[config.mk]
export PLATFORM = ihp-sg13g2
export DESIGN_NAME = alu_frame_ctrl
export DESIGN_NICKNAME = d
export VERILOG_FILES = /design/src/rtl/alu_defs.sv /design/src/rtl/frame_timer.sv /design/src/rtl/alu_frame_ctrl.sv
export SDC_FILE = /design/constraint.sdc
export NUM_CORES = 1
export LEC_CHECK = 0
export BUFFER_PORTS_ARGS = -buffer_cell sg13g2_buf_4
export CORE_MARGIN = 20
export CORE_UTILIZATION = 49
export DETAILED_ROUTE_END_ITERATION = 8
export PLACE_DENSITY = 0.77
export SYNTH_ARGS = -nofsm -noshare
export SYNTH_HDL_FRONTEND = slang
export SYNTH_SLANG_ARGS = --single-unit
[constraint.sdc]
create_clock -name CLK -period 1.4 [get_ports CLK]
set_clock_uncertainty 0.15 [all_clocks]
set_input_delay 0.28 -clock CLK [delete_from_list [all_inputs] [get_ports CLK]]
set_output_delay 0.28 -clock CLK [all_outputs]
set_load 0.01 [all_outputs]
[src/rtl/alu_defs.sv]
// Shared ALU opcode constants and frame-controller state encodings.
package alu_defs;

    localparam logic [5:0] OP_ADD = 6'b100000;
    localparam logic [5:0] OP_SUB = 6'b100010;
    localparam logic [5:0] OP_AND = 6'b100100;
    localparam logic [5:0] OP_OR  = 6'b100101;
    localparam logic [5:0] OP_XOR = 6'b100110;
    localparam logic [5:0] OP_NOR = 6'b100111;
    localparam logic [5:0] OP_SRL = 6'b000010;
    localparam logic [5:0] OP_SRA = 6'b000011;

    localparam logic [2:0] ST_WAIT_A  = 3'd0;
    localparam logic [2:0] ST_WAIT_B  = 3'd1;
    localparam logic [2:0] ST_WAIT_OP = 3'd2;
    localparam logic [2:0] ST_EXEC    = 3'd3;
    localparam logic [2:0] ST_SEND    = 3'd4;

endpackage

[src/rtl/frame_timer.sv]
// Inter-byte idle counter; saturates at TIMEOUT-1 and flags expiry there.
module frame_timer #(
    parameter int TIMEOUT = 1000
) (
    input  logic clk,
    input  logic reset,
    input  logic clear,
    input  logic enable,
    output logic expired
);

    localparam int            CW   = (TIMEOUT > 1) ? $clog2(TIMEOUT) : 1;
    localparam logic [CW-1:0] LAST = CW'(TIMEOUT - 1);

    logic [CW-1:0] count_q;
    logic [CW-1:0] count_d;

    assign expired = (count_q == LAST);

    always_comb begin
        count_d = count_q;
        if (clear) begin
            count_d = '0;
        end else if (enable && !expired) begin
            count_d = count_q + CW'(1);
        end
    end

    always_ff @(posedge clk) begin
        // NOTE: registers are written with <= so every flop samples pre-edge values, independent of statement order.
        if (reset) begin
            count_q <= '0;
        end else begin
            count_q <= count_d;
        end
    end

endmodule

[src/rtl/alu_frame_ctrl.sv]
// Collects A/B/OP byte frames, drives the ALU, and hands its result to the transmitter.
module alu_frame_ctrl
    import alu_defs::*;
#(
    parameter int SIZEDATA = 8,
    parameter int SIZEOP   = 6,
    parameter int TIMEOUT  = 1000
) (
    input  logic                CLK,
    input  logic                RESET,
    input  logic [SIZEDATA-1:0] RX_DATA,
    input  logic                RX_VALID,
    input  logic [SIZEDATA-1:0] RESULT,
    output logic [SIZEDATA-1:0] DATOA,
    output logic [SIZEDATA-1:0] DATOB,
    output logic [SIZEOP-1:0]   OPCODE,
    output logic [SIZEDATA-1:0] TX_DATA,
    output logic                TX_START,
    input  logic                TX_READY,
    output logic                BUSY,
    output logic                OVERRUN,
    output logic                TIMEOUT_ERR
);

    logic [2:0]          state_q, state_d;
    logic [SIZEDATA-1:0] data_a_q, data_a_d;
    logic [SIZEDATA-1:0] data_b_q, data_b_d;
    logic [SIZEOP-1:0]   opcode_q, opcode_d;
    logic [SIZEDATA-1:0] tx_data_q, tx_data_d;
    logic                overrun_q, overrun_d;
    logic                timeout_err_q, timeout_err_d;
    logic                in_gap, rx_accept, expired;

    assign in_gap    = (state_q == ST_WAIT_B) || (state_q == ST_WAIT_OP);
    assign rx_accept = RX_VALID && (in_gap || (state_q == ST_WAIT_A));

    frame_timer #(.TIMEOUT(TIMEOUT)) u_frame_timer (
        .clk     (CLK),
        .reset   (RESET),
        .clear   (rx_accept),
        .enable  (in_gap),
        .expired (expired)
    );

    always_comb begin
        state_d       = state_q;
        data_a_d      = data_a_q;
        data_b_d      = data_b_q;
        opcode_d      = opcode_q;
        tx_data_d     = tx_data_q;
        overrun_d     = 1'b0;
        timeout_err_d = 1'b0;
        case (state_q)
            ST_WAIT_A: begin
                if (RX_VALID) begin
                    data_a_d = RX_DATA;
                    state_d  = ST_WAIT_B;
                end
            end
            ST_WAIT_B: begin
                if (RX_VALID) begin
                    data_b_d = RX_DATA;
                    state_d  = ST_WAIT_OP;
                end else if (expired) begin
                    state_d       = ST_WAIT_A;
                    timeout_err_d = 1'b1;
                end
            end
            ST_WAIT_OP: begin
                if (RX_VALID) begin
                    opcode_d = RX_DATA[SIZEOP-1:0];
                    state_d  = ST_EXEC;
                end else if (expired) begin
                    state_d       = ST_WAIT_A;
                    timeout_err_d = 1'b1;
                end
            end
            ST_EXEC: begin
                tx_data_d = RESULT;
                overrun_d = RX_VALID;
                state_d   = ST_SEND;
            end
            ST_SEND: begin
                overrun_d = RX_VALID;
                if (TX_READY) begin
                    state_d = ST_WAIT_A;
                end
            end
            default: state_d = ST_WAIT_A;
        endcase
    end

    always_ff @(posedge CLK) begin
        if (RESET) begin
            state_q       <= ST_WAIT_A;
            data_a_q      <= '0;
            data_b_q      <= '0;
            opcode_q      <= '0;
            tx_data_q     <= '0;
            overrun_q     <= 1'b0;
            timeout_err_q <= 1'b0;
        end else begin
            state_q       <= state_d;
            data_a_q      <= data_a_d;
            data_b_q      <= data_b_d;
            opcode_q      <= opcode_d;
            tx_data_q     <= tx_data_d;
            overrun_q     <= overrun_d;
            timeout_err_q <= timeout_err_d;
        end
    end

    // Start is gated by RESET so a reset landing in SEND never emits a request.
    assign TX_START    = (state_q == ST_SEND) && TX_READY && !RESET;
    assign BUSY        = (state_q != ST_WAIT_A);
    assign DATOA       = data_a_q;
    assign DATOB       = data_b_q;
    assign OPCODE      = opcode_q;
    assign TX_DATA     = tx_data_q;
    assign OVERRUN     = overrun_q;
    assign TIMEOUT_ERR = timeout_err_q;

endmodule

After elaboration in Yosys (flattened, before gate mapping)
Cells that the tools add are included.

word-level totals
  register bits = 45
  output and inout port bits = 34
  word-level logic and storage cells = 44

operators by class
  multiplexer cells = 7
  bitwise gates (word level) = 2
  equal/unequal tests = 7
  reduce and logical (&&, ||, !) cells = 19
  $add $sub $neg = 1

operators by type and width
  cell                                                 count
  2-to-1 mux 3 bit                                     5
  one-hot mux 3 bit (5 select lines)                   1
  adder 10 x 1 -> 10 bit, second input constant        1
  equality test 10 bit, second input constant          1
  AND reduction 2 bit                                  4
  OR reduction 2 bit                                   4
  equality test 3 x 2 -> 1 bit, second input constant  2
  logical AND 1 bit                                    4
  != test 2 bit, second input constant                 2
  equality test 3 x 1 -> 1 bit, second input constant  1
  equality test 3 bit, second input constant           1
  logical NOT 3 bit                                    1
  nonzero test 3 bit                                   1
  OR reduction 3 bit                                   1
  logical NOT 1 bit                                    2
  logical OR 1 bit                                     2
  NOT 1 bit                                            2
  2-to-1 mux 1 bit                                     1

Logic depth before layout (Yosys ltp)
  depth after elaboration = 5
  gate-level depth with buffers = 6

Cells and area by module
From an unflattened synthesis, not the netlist that was laid out.

unflattened totals
  cell total of the unflattened synthesis = 201
  area total of the unflattened synthesis = 3,997.1 um^2

modules (own cells, without submodules)
  module          cells an instance  times used  area an instance (um^2)
  alu_frame_ctrl  146                1           3,060.9
  frame_timer     55                 1           936.2

Worst setup path before layout
Ideal clock, no wire load.

  path kind = register to register
  start = reg u_frame_timer.count_q[1]
  end = reg u_frame_timer.count_q[9]
  cell stages (with the launch flop) = 5
  library setup time = 0.122 ns
  clock period less this slack = 1.180 ns
  data required time = 1.128 ns
  data arrival time = 0.909 ns
  path slack = 0.220 ns
  cell sequence = dfrbpq_1 nand3_1 nor4_2 nor2b_1 mux2_1

on the way
  cells in the longest elaborated chain, start to end = 3
  elaborated cells on any way between the ends = 4
  classes of those cells = add/sub: 1; eq/ne: 1; reduce/logical: 2

RTL lines
  what                                                            line               RTL
  from (decl)                                                     frame_timer.sv:15  logic [CW-1:0] count_q;
  from (signal assigned)                                          frame_timer.sv:34  count_q <= count_d;
  branches (longest 3 deep; another with adder 10 x 1 -> 10 bit)  -

Several ways; the timed one is not identified.
A chain may end at the register's enable or synchronous reset.

Worst setup path after layout
  start = reg state_q[1]
  end = out TX_START

on the way
  cells in the longest elaborated chain, start to end = 3

RTL lines
  what                             line                   RTL
  from (decl)                      alu_frame_ctrl.sv:25   logic [2:0] state_q, state_d;
  from (signal assigned)           alu_frame_ctrl.sv:103  state_q <= state_d;
  equality test 3 bit              alu_frame_ctrl.sv:114  assign TX_START = (state_q == ST_SEND) && TX_READY && !RESET;
  logical AND 1 bit (2 in series)  alu_frame_ctrl.sv:114
  to (decl)                        alu_frame_ctrl.sv:18   output logic TX_START,

No other way between the ends.

==> impl_metrics.env <==
export IMPL_synth_area_mux_share_pct=1.933
export IMPL_taps=0
export IMPL_die_y_um=127.5
export IMPL_dr_wl_metal4_um=144
export IMPL_whs_ns=0.06726
export IMPL_multi_input_area_um2=1453
export IMPL_ys_types=24
export IMPL_grt_usage_pct=6.776
export IMPL_max_slew_margin_pct=86.98
export IMPL_clk_latency_ns=0.23
export IMPL_clock_sinks=45
export IMPL_gp_congestion=0.5307
export IMPL_cts_htree_levels=3
export IMPL_drtIter0Drc=108
export IMPL_ys_warn_count=1
export IMPL_start_kind="flop"
export IMPL_status="finished, final reports clean"
export IMPL_metal2_length_um=4174
export IMPL_start_util_pct=51.67
export IMPL_synth_comb_area_leader="simple AND/OR/NAND/NOR gates"
export IMPL_regArea_um2=2206
export IMPL_synth_most_common_cell="nand2_1"
export IMPL_cp_slowest_cell="dfrbpq_1"
export IMPL_vias_per_cell=5.257
export IMPL_max_freq_mhz=747.1
export IMPL_grt_pass1_vias=1904
export IMPL_dp_hpwl_um=6065
export IMPL_drt_pass1_iterations=4
export IMPL_fp_coreArea_um2=7265
export IMPL_worstSetupEndpointType="output pin"
export IMPL_num_vias=1782
export IMPL_p_leak_nw=162.3
export IMPL_hold_buffers=0
export IMPL_worstMarginPinSlew_ns=0.3265
export IMPL_critPathMaxFanout=5
export IMPL_pin_count=54
export IMPL_avgSynthCellArea_um2=16.91
export IMPL_ys_ff_latch=45
export IMPL_crit_arrival_ns=0.91
export IMPL_synth_compound_area_share_pct=10.10
export IMPL_grt_ovfl_total=0
export IMPL_worstSetupPathType="flop to output pin"
export IMPL_syn_inst=222
export IMPL_dr_wl_metal3_um=3306
export IMPL_synth_area_leaders="dfrbpq_1, nand2_1, a21oi_1, nand3_1, nor2_1"
export IMPL_post_route_min_period_ns=1.339
export IMPL_root_buffer="buf_4"
export IMPL_finalNetCount=358
export IMPL_synth_top_cell_area_share_pct=58.72
export IMPL_slew_viol_final=0
export IMPL_drive_gt1_share_pct=20.06
export IMPL_hp_class="input port to flop"
export IMPL_finalSetupViolCount=0
export IMPL_port_buffers=53
export IMPL_wirelength_um=7624
export IMPL_final_hold_violation_count=0
export IMPL_max_stage_delay_ns=0.22
export IMPL_yosys_area_share_simple_pct=24.84
export IMPL_netlist_top_cells_count="nand2_1, dfrbpq_1, a21oi_1"
export IMPL_clockBufferDepth=2
export IMPL_drtAntennaViolNets=0
export IMPL_final_cells=339
export IMPL_drc=0
export IMPL_cts_tree="built"
export IMPL_grt_max_degree=9
export IMPL_rows=22
export IMPL_grt_pass1_wl_um=12110
export IMPL_numCtsBuffers=9
export IMPL_synth_area_leader_cell="dfrbpq_1"
export IMPL_die_w_um=127.5
export IMPL_wl_per_cell_um=22.49
export IMPL_syn_area_um2=3754
export IMPL_pwr_density_cell_nw_per_um2=499.0
export IMPL_ir_worst_vdd_v=0.004415
export IMPL_area_growth_pct=34.80
export IMPL_die_area_um2=16260
export IMPL_fillers=372
export IMPL_placed_cells=325
export IMPL_grt_antenna_before_repair=0
export IMPL_antenna_cells=0
export IMPL_cp_required_ns=0.97
export IMPL_path_cells="nor2_2 -> nand2_1 -> nor3_2 -> buf_4"
export IMPL_drv_fanout=0
export IMPL_ys_dominant_reg_cell="dfrbpq_1"
export IMPL_synth_xor_area_share_pct=1.547
export IMPL_min_period_over_period_pct=95.61
export IMPL_drv_cap=0
export IMPL_ys_seq_area_share_pct=58.72
export IMPL_clk_pin_slew_ns=0.05
-- metrics by stage --
stage / util, % / total power, mW / setup TNS (ns) / cell area, µm² / setup WS (ns)
after global routing: 69.66 / 2.613 / -0.003173 / 5060 / -0.003173
after CTS: 69.43 / 2.536 / 0 / 5044 / 0.03952
final: 69.66 / 2.525 / 0 / 5060 / 0.06148
after global placement: 67.26 / 2.012 / 0 / 4886 / 0.07257
after detailed placement: 67.26 / 2.018 / 0 / 4886 / 0.02810
after floorplan: - / 1.910 / 0 / 4073 / 0.2196
-- worst max-delay path, delay by kind of cell, from the launching register on --
kind	cells	cell delay, ns
simple gates	3	0.34
flops	1	0.22
buf+inv	1	0.13
-- state kept, by name, summed over array words and instances, names as in the netlist --
| signal | flops |
|---|---|
| OPCODE | 6 |
| DATOB | 8 |
| OVERRUN | 1 |
| state_q | 3 |
| DATOA | 8 |
| u_frame_timer.count_q | 10 |
| TX_DATA | 8 |
| TIMEOUT_ERR | 1 |
-- cells in the final DEF, fill, tap and decap left out, types with 2 or more instances in the layout --
cell type	n
o21ai_1	2
nand3_1	10
dfrbpq_1	44
and2_1	6
a21oi_1	37
a21o_1	2
or2_1	2
buf_2	2
buf_4	62
nand2_1	61
nor2b_1	5
inv_1	6
xnor2_1	4
tiehi	45
buf_1	17
nand2b_1	5
nor2_1	10
nand4_1	4
mux2_1	4
nor4_1	3
-- routing by layer --
metal / global-route usage (%) / share of wire, % / vias to the layer above
Metal4: 0 / 1.9 / 0
Metal3: 10.31 / 43 / 22
Metal5: 0 / 0 / -
Metal1: - / - / 961
Metal2: 17.72 / 55 / 799
-- path summary, 6_finish.rpt --
kind | cells past startpoint | end | slack, ns | start
worst max register to register | 4 | u_frame_timer.count_q[9]$_SDFFE_PP0P_ | 0.13 | u_frame_timer.count_q[1]$_SDFFE_PP0P_
worst max-delay path | 4 | TX_START | 0.06 | state_q[1]$_SDFFE_PP0P_
worst min register to register | 2 | DATOA[3]$_SDFFE_PP0P_ | 0.15 | DATOA[3]$_SDFFE_PP0P_
worst min-delay path | 3 | TX_DATA[6]$_SDFFE_PP0P_ | 0.07 | RESULT[6]
-- report_power, final --
part / total, mW / switching (mW) / internal, mW
Clock: 0.525 / 0.282 / 0.243
Combinational: 0.201 / 0.109 / 0.0923
Sequential: 1.80 / 0.0164 / 1.78
Total: 2.52 / 0.407 / 2.12
-- final cells by class --
| cell class | instances | share of cell area (%) |
|---|---|---|
| clock inverter | 3 | 0.3227 |
| tie | 45 | 6.454 |
| multi-input combinational | 162 | 28.72 |
| timing repair buffer | 72 | 18.00 |
| sequential | 45 | 43.60 |
| clock buffer | 9 | 2.582 |
| inverter | 3 | 0.3227 |
-- cell families (layout without fill, tap and decap cells) --
kind of cell	after synthesis	after routing
simple gates	113	113
flops	45	45
compound gates	41	41
buf+inv	14	87
xor+xnor	4	4
mux	4	4
other cells	1	45
-- repair_timing --
item / CTS / global route
setup buffers: 0 / 2
resized for setup: 2 / 1
pin swaps: 0 / 1
setup endpoints to repair: 1 / 1
Power figures use the tool's default switching activity.
